--- config.mk ---
export PLATFORM = asap7
export DESIGN_NAME = dmem_arbiter
export DESIGN_NICKNAME = d
export VERILOG_FILES = /design/src/rtl/dmem_arbiter.sv
export SDC_FILE = /design/constraint.sdc
export NUM_CORES = 1
export LEC_CHECK = 0
export BUFFER_PORTS_ARGS = -buffer_cell BUFx2_ASAP7_75t_R
export CORE_UTILIZATION = 50
export CORNER = TC
export DETAILED_ROUTE_END_ITERATION = 8
export PLACE_DENSITY = 0.76
export SYNTH_ARGS = -nofsm -noshare
export SYNTH_HDL_FRONTEND = slang
export SYNTH_SLANG_ARGS = --single-unit
export TNS_END_PERCENT = 50
--- constraint.sdc ---
# times in ps, capacitances in fF
create_clock -name clk -period 785 [get_ports clk]
set_input_delay 157 -clock clk [delete_from_list [all_inputs] [get_ports clk]]
set_output_delay 157 -clock clk [all_outputs]
set_load 0.5 [all_outputs]
--- src/rtl/dmem_arbiter.sv ---
// Round-robin arbiter between the load/store unit (port 0) and a secondary requester
// (port 1) in front of the shared data memory, which samples its inputs on negedge.
module dmem_arbiter #(
    parameter int ADDR_W        = 16,
    parameter int DATA_W        = 16,
    parameter int ACCESS_CYCLES = 1
) (
    input  logic              clk,
    input  logic              rst,
    input  logic              p0_req,
    input  logic              p0_wr,
    input  logic [ADDR_W-1:0] p0_addr,
    input  logic [DATA_W-1:0] p0_wdata,
    output logic              p0_ack,
    output logic [DATA_W-1:0] p0_rdata,
    input  logic              p1_req,
    input  logic              p1_wr,
    input  logic [ADDR_W-1:0] p1_addr,
    input  logic [DATA_W-1:0] p1_wdata,
    output logic              p1_ack,
    output logic [DATA_W-1:0] p1_rdata,
    output logic [ADDR_W-1:0] mem_addr,
    output logic [DATA_W-1:0] mem_din,
    output logic              mem_wen,
    output logic              mem_ren,
    input  logic [DATA_W-1:0] mem_dout,
    output logic              busy
);
    typedef enum logic [1:0] {IDLE, ACCESS, DONE} state_e;

    localparam logic [3:0] CNT_INIT = 4'(ACCESS_CYCLES - 1);

    state_e            state_q;
    logic              lastGrant_q;
    logic              winner_q;
    logic              winWr_q;
    logic [3:0]        waitCnt_q;
    logic [ADDR_W-1:0] memAddr_q;
    logic [DATA_W-1:0] memDin_q;
    logic              memWen_q;
    logic              memRen_q;
    logic              p0Ack_q;
    logic              p1Ack_q;
    logic [DATA_W-1:0] p0Rdata_q;
    logic [DATA_W-1:0] p1Rdata_q;

    logic              grantValid;
    logic              grantPort;
    logic              selWr;
    logic [ADDR_W-1:0] selAddr;
    logic [DATA_W-1:0] selWdata;

    // A lone requester always wins; on contention the port that did not win last time goes first.
    always_comb begin
        grantValid = p0_req | p1_req;
        grantPort  = p1_req;
        if (p0_req && p1_req) begin
            grantPort = ~lastGrant_q;
        end
        selWr    = grantPort ? p1_wr    : p0_wr;
        selAddr  = grantPort ? p1_addr  : p0_addr;
        selWdata = grantPort ? p1_wdata : p0_wdata;
    end

    always_ff @(posedge clk or posedge rst) begin
        if (rst) begin
            state_q     <= IDLE;
            lastGrant_q <= 1'b1;
            winner_q    <= 1'b0;
            winWr_q     <= 1'b0;
            waitCnt_q   <= '0;
            memAddr_q   <= '0;
            memDin_q    <= '0;
            memWen_q    <= 1'b0;
            memRen_q    <= 1'b0;
            p0Ack_q     <= 1'b0;
            p1Ack_q     <= 1'b0;
            p0Rdata_q   <= '0;
            p1Rdata_q   <= '0;
        end else begin
            case (state_q)
                IDLE: begin
                    if (grantValid) begin
                        winner_q    <= grantPort;
                        winWr_q     <= selWr;
                        memAddr_q   <= selAddr;
                        memDin_q    <= selWdata;
                        memWen_q    <= selWr;
                        memRen_q    <= ~selWr;
                        lastGrant_q <= grantPort;
                        waitCnt_q   <= CNT_INIT;
                        state_q     <= ACCESS;
                    end
                end
                ACCESS: begin
                    if (waitCnt_q == 4'd0) begin
                        // mem_dout is only meaningful here, at the end of a read window.
                        if (!winWr_q) begin
                            if (winner_q) begin
                                p1Rdata_q <= mem_dout;
                            end else begin
                                p0Rdata_q <= mem_dout;
                            end
                        end
                        memAddr_q <= '0;
                        memDin_q  <= '0;
                        memWen_q  <= 1'b0;
                        memRen_q  <= 1'b0;
                        p0Ack_q   <= ~winner_q;
                        p1Ack_q   <= winner_q;
                        state_q   <= DONE;
                    end else begin
                        waitCnt_q <= waitCnt_q - 4'd1;
                    end
                end
                DONE: begin
                    p0Ack_q <= 1'b0;
                    p1Ack_q <= 1'b0;
                    state_q <= IDLE;
                end
                default: begin
                    state_q <= IDLE;
                end
            endcase
        end
    end

    assign mem_addr = memAddr_q;
    assign mem_din  = memDin_q;
    assign mem_wen  = memWen_q;
    assign mem_ren  = memRen_q;
    assign p0_ack   = p0Ack_q;
    assign p1_ack   = p1Ack_q;
    assign p0_rdata = p0Rdata_q;
    assign p1_rdata = p1Rdata_q;
    assign busy     = (state_q != IDLE);

endmodule

==> results of run 1 <==
## cell usage after synthesis
library cell / count
DFFASRHQNx1: 77
INVx1: 77
AND3x1: 66
OA21x2: 37
OR3x1: 36
OA31x2: 32
NAND2x1: 25
AO21x1: 21
BUFx2: 17
BUFx3: 11
OAI21x1: 4
BUFx12f: 3
BUFx6f: 3
NOR2x1: 3
AND2x4: 2
AOI211x1: 2
NAND2x2: 2
OA211x2: 2
AND2x2: 1
AND4x2: 1
AND5x1: 1
AND5x2: 1
AO211x2: 1
NOR2x2: 1
OAI22x1: 1
OR2x2: 1
OR5x1: 1
TIEHIx1: 1
## area by class of cell
cell class                 instances  share of cell area [%]
clock inverter                     6                   0.965
inverter                          77                    4.31
multi-input combinational        241                    34.3
clock buffer                      10                    1.39
timing repair buffer             156                    14.5
tie                               77                    4.29
sequential                        77                    37.2
tap                               82                    3.04
## logic make-up after synthesis
| group | synth area share, % |
|---|---|
| flops | 46.3 |
| buf+inv | 10.8 |
| simple gates | 20.5 |
| other cells | 0.0694 |
| compound gates | 22.3 |
## path summary, 6_finish.rpt
| kind | slack [ps] | to | depth (start not counted) |
|---|---|---|---|
| worst max-delay path | 367 | mem_din[15] | 3 |
| worst min-delay path | 66 | lastGrant_q | 1 |
| worst max register to register | 367 | mem_din[15] | 3 |
| worst min register to register | 66 | lastGrant_q | 1 |
| max in group asynchronous | 521 | p1_rdata[11] | 3 |
| min in group asynchronous | 133 | mem_addr[8] | 2 |
## state kept, by name, indices dropped and copies added, names as in the netlist, 2 cells and up
register   cells
p0_rdata      16
mem_addr      16
waitCnt_q      4
mem_din       16
p1_rdata      16
state_q        2
## worst max-delay path: stages, from the launching register on
cell and delay [ps]:
DFFASRHQNx1 94, OA211x2 114, NOR2x2 111, OA31x2 64
## power groups by stage
stage                     Sequential [W]  Clock [W]  Combinational [W]
after detailed placement        0.000241          0           0.000392
after CTS                       0.000237  0.0000730           0.000393
final                           0.000237  0.0000718           0.000391
after global routing            0.000240  0.0000765           0.000412
after floorplan                 0.000235          0           0.000332
after global placement          0.000240          0           0.000386
## through the flow
stage,util (%),hold WS [ps],std cells,cell area (sq um),power [W]
2_1_floorplan,-,62.9,506,66.3,0.000567
3_3_place_gp,62.0,66.0,710,76.7,0.000626
3_5_place_dp,62.0,66.7,710,76.7,0.000632
4_1_cts,63.5,66.0,726,78.5,0.000703
5_1_grt,63.5,68.1,726,78.5,0.000728
6_report,63.5,65.8,726,78.5,0.000700
## per-layer routing
metal  track usage (%)  vias to the layer above  routed length [microns]
M7                   0                        -                        0
M5                4.29                        0                       74
M3                17.2                      390                      590
M1                   -                     1773                        -
M4                4.41                       72                      183
M2                20.4                     2465                      477
M6                   0                        0                        0
==> results.md, run 1 <==
- Yosys reg bits: 77
- Clock root buffer: BUFx4
- Total CTS buffers: 9
- RD Place Congestion: 0.560
- H-tree depth: 3
- Comb pwr share: 55.9%
- CTS tree: done
- Max transition margin: 29.2%
- CTS Hold Bufs: 0
- Tightest Pin Transition: 227 ps
- Slew Limit Fails: 0
- Sw frac: 36.2%
- Total net switching power: 0.000254 W
- P_int: 0.000447 W
- Die Span X: 13.2 microns
- Register area share after synthesis: 46.3%
- Die Footprint: 175 sq um
- Flop pwr share: 33.9%
- Hold/Removal Path Class: reg -> reg
- Crit path launch: state_q[1]
- Most common cell after layout, fill and taps aside: BUFx2
- Worst setup EP type: flop
- Synth area leaders: DFFASRHQNx1 (46%), OA31x2 (11%), AND3x1 (9.2%), OA21x2 (6.0%), INVx1 (5.3%)
- Starting Density: 50.9%
- Period utilisation layout: 53.2%
- Syn Inst Count: 430
- DIE HEIGHT: 13.2 microns
- # nets final: 725
- All-Layer GR Usage: 9.27%
- Peak VDD IR: 5180 uV
- Req. time, crit path: 831 ps
- Max-Cap Viols: 0
- Fin crit period: 418 ps
- Largest net degree at the start of global routing: 68
- Leakage: 48.0 nW
- Status: completed
- Post-Synthesis Cell Area: 63.0 sq um
- Min-delay src: lastGrant_q
- Share of the synthesized area in the top cell type: 46.3%
- Setup WS pre-CTS: 308 ps
- Crit path DAT: 464 ps
- Share of layout cells above drive strength 1: 39.4%
- Distinct cells, synth: 28
- Area of the multi-input gates: 27.0 sq um
- Final worst slack: 367 ps
- Clk network pwr share: 10.3%
- DR vias/cell: 6.47
- PD cells: 8920 nW/um^2
- FF-to-FF Start: state_q[1]
- # resized after CTS: 0
- Sink Count: 77
- Post-DP HPWL: 989 microns
- Port Buf Inserts: 154
- Vias: 4700
- Number of diodes: 0
- Routed WL: 1330 microns
- Post-CTS Setup Inserts: 0
- Achievable Freq: 2.39 GHz
- First-pass GRT wire length: 2130 microns
- Post-synth top area cell: DFFASRHQNx1
- Startpoint Class: flop
- Setup CP Type: reg -> reg
- Most frequent cells in the layout: BUFx2 (154), DFFASRHQNx1 (77), TIEHIx1 (77)
- DRC: 0
- Skew-Pair Late Insertion Delay: 63 ps
- Row cnt: 41
- Avg WL per Cell: 1.83 microns
- Layout Area Growth over Synthesis: 24.7%
- Reg area: 29.2 sq um
- IO Pins: 155
- Final setup fails: 0
- Fin. Hold Viols: 0
- Grt ovf: 0
- Critical path fanouts, max: 46
- Fillers: 680
- Avg Inst Size Synth: 0.146 sq um
- Post-route antenna net violation count: 0
- RSZ-0062 raised after global routing: no
- Worst clock skew: 3.77 ps
- Worst-path clk slew: 24 ps
- CTS Buffer Depth: 2
- Core area: 124 sq um
- DR iter-0 viols: 93
- Pre-antenna DRT Iters: 4
- Fin Setup TNS: 0 ps
- Synth warn: 1
- Vias in the first global route: 4641
No activity file was read; power rests on OpenSTA's default activity.
==> run 2, diff against run 1 <==
CORE_UTILIZATION = 48   (was 50)
clock period = 360 ps   (was 785 ps; I/O delays follow)
==> run 2 against run 1 <==
Clock skew hardly changed. Core utilization shrank 2.3 points. Wire length up 2.6%. Highest routed layer unchanged. Global-route usage is 0.070 points higher. Non-clock buffer count rose by 6. Die area is 3.5% higher. Largest power group unchanged. Flip-flop and latch count unchanged. Sequential power grew 120%. Cell count increased by 0.83%. Fmax grew 29%.
==> results.md, run 2 (synthesis gave the netlist of run 1 again) <==
- Status: completed
- PD cells: 19500 nW/um^2 (+120%)
- Worst setup EP type: flop
- DIE HEIGHT: 13.5 microns (+1.8%)
- Total CTS buffers: 9 (unchanged)
- Avg WL per Cell: 1.86 microns (+1.7%)
- Core Util, Final: 61.1% (-2.3 points)
- M3 wire length: 590 microns (unchanged)
- Final setup fails: 0 (unchanged)
- Most frequent cells in the layout: BUFx2 (155), DFFASRHQNx1 (77), TIEHIx1 (77)
- Req. time, crit path: 404 ps (-427 ps)
- Skew-Pair Late Insertion Delay: 62 ps (about the same)
- Critical path cell sequence: OA211x2 > NOR2x2 > OA31x2
- Critical path fanouts, max: 32 (-30%)
- RD Place Congestion: 0.555 (-0.82%)
- Setup WS pre-CTS: 45.2 ps (-262 ps)
- Leakage: 48.9 nW (+1.9%)
- Placed insts: 718 (+1.1%)
- Max transition margin: 45.2% (+16 points)
- Fillers: 675 (-0.74%)
- Tightest Pin Transition: 175 ps (-51.2 ps)
- Share of layout cells above drive strength 1: 39.8% (+0.37 points)
- Slowest CP cell: DFFASRHQNx1
- Top delay family on crit path: compound AO/OA/AOI/OAI gates
- First-pass GRT wire length: 2170 microns (+1.8%)
- Routed M4 length: 223 microns (+22%)
- Sink Count: 77 (unchanged)
- Clock root buffer: BUFx4
- Achievable Freq: 3.09 GHz (+29%)
- H-tree depth: 3 (unchanged)
- CTS Buffer Depth: 2 (unchanged)
- Routed WL: 1360 microns (+2.6%)
- Vias: 4725 (+0.53%)
- Period utilisation layout: 89.8% (+37 points)
- Hold/Removal Path Class: in -> reg
- Number of diodes: 0 (unchanged)
- Peak VDD IR: 5850 uV (+13%)
- Fin crit period: 323 ps (-94.7 ps)
- Final worst slack: 36.8 ps (-330 ps)
- CTS Hold Bufs: 0 (unchanged)
- Port Buf Inserts: 154 (unchanged)
- All-Layer GR Usage: 9.34% (+0.070 points)
- RSZ-0062 raised after global routing: no
- Critical path buffers and inverters: 0 (unchanged)
- Vias in the first global route: 4498 (-3.1%)
- Worst-path clk slew: 22 ps (-2 ps)
- DRT M2 WL: 487 microns (+2.1%)
- Worst clock skew: 3.72 ps (-0.0464 ps)
- Post-CTS Setup Inserts: 0 (unchanged)
- Die Span X: 13.5 microns (+1.8%)
- Total Power: 0.00154 W (+120%)
- Post-route antenna net violation count: 0 (unchanged)
- Startpoint Class: flop
- # resized after CTS: 0 (unchanged)
- Fin Setup TNS: 0 ps (unchanged)
- Layout Area Growth over Synthesis: 25.4%
- DR vias/cell: 6.45 (-0.29%)
- Die Footprint: 181 sq um (+3.5%)
- IO Pins: 155 (unchanged)
- Pre-antenna DRT Iters: 4 (unchanged)
- Post-DP HPWL: 1020 microns (+2.9%)
- Starting Density: 48.7% (-2.2 points)
- # nets final: 731 (+0.83%)
- Row cnt: 42 (+2.4%)
- DRC: 0 (unchanged)
- Grt ovf: 0 (unchanged)
- Post-Layout Cell Count: 732 (+0.83%)
- Most common cell after layout, fill and taps aside: BUFx2
- Largest net degree at the start of global routing: 64 (-5.9%)
- Max-Cap Viols: 0 (unchanged)
- Fin. Hold Viols: 0 (unchanged)
- Core area: 129 sq um (+4.4%)
- Crit path DAT: 367 ps (-97 ps)
- Setup CP Type: reg -> reg
- CTS tree: done
- DR iter-0 viols: 78 (-16%)
- CP max stage delay: 93 ps (-21 ps)
- Slew Limit Fails: 0 (unchanged)
## run 2: final timing paths
kind / to / cells past startpoint / startpoint / slack (ps)
max reg2reg: mem_din[15] / 3 / state_q[1] / 37
max in group asynchronous: p0_rdata[14] / 3 / rst / 231
min in group asynchronous: mem_addr[8] / 2 / rst / 35
max: mem_din[15] / 3 / state_q[1] / 37
min: p1_rdata[2] / 2 / mem_dout[2] / 33
min reg2reg: mem_ren / 2 / mem_ren / 67
## run 2: area by class of cell
class / instances / area, sq um / area share (%)
multi-input combinational: 241 / 27.0 / 34.1
clock inverter: 1 / 0.0729 / 0.0923
inverter: 77 / 3.38 / 4.28
tap: 84 / 2.45 / 3.10
tie: 77 / 3.37 / 4.26
sequential: 77 / 29.2 / 37.0
clock buffer: 13 / 1.52 / 1.92
timing repair buffer: 162 / 12.0 / 15.2
## run 2: power by group
| group | switching (W) | internal (W) |
|---|---|---|
| sequential | 0.0000680 | 0.000450 |
| clock | 0.0000789 | 0.0000765 |
| combinational | 0.000398 | 0.000468 |
| total | 0.000545 | 0.000994 |
## run 2: metrics by stage
stage | hold WS (ps) | cell area [sq um]
3_5_place_dp | 67.0 | 77.4
2_1_floorplan | 62.9 | 66.3
5_1_grt | 27.0 | 79.0
6_report | 32.7 | 79.0
4_1_cts | 30.5 | 79.0
3_3_place_gp | 67.1 | 77.4
## run 2: routing by layer
layer  GRT usage (%)  part of all wire (%)
M2              21.3                    36
M7                 0                     0
M6                 0                     0
M3              16.3                    43
M4              5.44                    16
M5              3.55                   4.2
==> run 3, diff against run 2 <==
GPL_ROUTABILITY_DRIVEN = 0   (was default)
MAX_ROUTING_LAYER = M5   (was default)
==> run 3 against run 2 <==
Final area up 0.22%. Non-clock buffer count up 1. Clock skew up 1.1 ps. Setup slack better by 12 ps. Sequential power down 1%. Critical path depth up 1. Flip-flop and latch count unchanged. Fmax up 3.8%. Via count up 1.3%. Core utilization up 0.14 points.
==> results.md, run 3 (synthesis gave the netlist of run 1 again) <==
- Status: completed
- Die Footprint: 181 sq um (unchanged)
- Crit path DAT: 356 ps (-11 ps)
- DR vias/cell: 6.52 (+1.0%)
- Critical path cell sequence: AND2x4 > AND4x2 > NOR2x2 > OA31x2
- # nets final: 732 (+0.14%)
- Most frequent cells in the layout: BUFx2 (154), DFFASRHQNx1 (77), TIEHIx1 (77)
- DRC: 0 (unchanged)
- Req. time, crit path: 405 ps (about the same)
- Worst-path clk slew: 24 ps (+2 ps)
- CTS Hold Bufs: 0 (unchanged)
- Vias: 4787 (+1.3%)
- Die Span X: 13.5 microns (unchanged)
- Post-Layout Inst Area: 79.2 sq um (+0.22%)
- Most common cell after layout, fill and taps aside: BUFx2
- Slowest CP cell: DFFASRHQNx1
- Core area: 129 sq um (unchanged)
- DIE HEIGHT: 13.5 microns (unchanged)
- Critical path depth: 4 (+1)
- Layout Area Growth over Synthesis: 25.7%
- Worst hold margin: 30.6 ps (-2.04 ps)
- Crit path launch: waitCnt_q[0]
- Post-CTS Setup Inserts: 0 (unchanged)
- Min-delay src: mem_dout[8]
- All-Layer GR Usage: 12.3% (+3.0 points)
- Tightest Pin Transition: 161 ps (-14.8 ps)
- Vias in the first global route: 4646 (+3.3%)
- R2R Setup Slk: 49 ps (+12 ps)
- Skew-Pair Late Insertion Delay: 63 ps (+2 ps)
- Worst Setup EP: mem_din[14]
- Peak VDD IR: 7350 uV (+26%)
- Starting Density: 48.7% (unchanged)
- Fillers: 676 (+0.15%)
- Post-DP HPWL: 1030 microns (+0.77%)
- Leakage: 49.1 nW (+0.51%)
- Hold/Removal Path Class: in -> reg
- Post-route antenna net violation count: 0 (unchanged)
- Clock root buffer: BUFx4
- Top delay family on crit path: simple AND/OR/NAND/NOR gates
- PD cells: 19500 nW/um^2 (+0.32%)
- Worst clock skew: 4.85 ps (+1.13 ps)
- Number of diodes: 0 (unchanged)
- Routed WL: 1380 microns (+1.8%)
- Startpoint Class: flop
- Fin Setup TNS: 0 ps (unchanged)
- Port Buf Inserts: 154 (unchanged)
- Sink Count: 77 (unchanged)
- Setup CP Type: reg -> reg
- IO Pins: 155 (unchanged)
- Worst R2R Path Depth: 4 (+1)
- Share of layout cells above drive strength 1: 40.0% (+0.19 points)
- Row cnt: 42 (unchanged)
- Critical path fanouts, max: 32 (unchanged)
- Grt ovf: 0 (unchanged)
- Largest net degree at the start of global routing: 64 (unchanged)
- Final setup fails: 0 (unchanged)
- Reg-to-Reg End: mem_din[14]
- First-pass GRT wire length: 2200 microns (+1.3%)
- Avg WL per Cell: 1.89 microns (+1.6%)
- Total Power: 0.00155 W (+0.55%)
- Achievable Freq: 3.21 GHz (+3.8%)
- DR iter-0 viols: 95 (+22%)
- Period utilisation layout: 86.5% (-3.3 points)
- Critical path buffers and inverters: 0 (unchanged)
- FF-to-FF Start: waitCnt_q[0]
- Worst setup EP type: flop
- Pre-antenna DRT Iters: 3 (-1)
- Max-Cap Viols: 0 (unchanged)
- Max transition margin: 49.8% (+4.6 points)
- CTS Buffer Depth: 2 (unchanged)
- # resized after CTS: 0 (unchanged)
- CTS tree: done
- Slew Limit Fails: 0 (unchanged)
- Fin. Hold Viols: 0 (unchanged)
- RSZ-0062 raised after global routing: no
- Total CTS buffers: 9 (unchanged)
- Fin crit period: 311 ps (-11.9 ps)
- DP Area: 77.5 sq um (+0.11%)
- H-tree depth: 3 (unchanged)
- CP max stage delay: 92 ps (about the same)
==> run 3: changes by cell type in the layout (fill, tap and decap cells not counted), sizes merged <==
cell | previous run | this run
INV | 78 | 80
==> run 3: cell type report <==
cell class	instances	area, sq um	share of cell area [%]
Sequential cell	77	29.2	36.9
Clock inverter	3	0.233	0.295
Multi-Input combinational cell	241	27.0	34.1
Inverter	77	3.38	4.27
Timing Repair Buffer	163	12.1	15.3
Tap cell	84	2.45	3.09
Tie cell	77	3.37	4.25
Clock buffer	12	1.44	1.82
==> run 3: per-layer routing <==
layer | global-route usage, % | wire [microns]
M6 | - | 0
M3 | 17.2 | 611
M5 | 3.69 | 58
M4 | 4.35 | 195
M7 | - | 0
M2 | 21.7 | 517
==> run 3: report_power, final <==
| group | switching (W) | internal [W] |
|---|---|---|
| Sequential | 0.0000640 | 0.000449 |
| Combinational | 0.000404 | 0.000469 |
| Clock | 0.0000848 | 0.0000762 |
| Total | 0.000552 | 0.000995 |
==> run 3: worst register-to-register path, stage by stage (launching register included) <==
cell and delay [ps]:
DFFASRHQNx1 92, AND2x4 39, AND4x2 23, NOR2x2 72
OA31x2 69
==> run 3: per-stage QoR <==
stage / worst slack (ps) / util, % / instances
finish: 48.6 / 61.3 / 734
global route: 39.7 / 61.3 / 734
CTS: 51.9 / 61.3 / 734
detailed placement: 54.8 / 60.0 / 719
global placement: 61.2 / 60.0 / 719
floorplan: 102 / - / 506
==> run 3: worst min path at each step <==
stage	end	slack, ps	cells past startpoint
after floorplan	waitCnt_q[3]	63	1
after detailed placement	mem_ren	67	2
after CTS	p1_rdata[8]	29	2
final	p1_rdata[8]	31	2
after global routing	p1_rdata[8]	26	2
after global placement	lastGrant_q	67	1
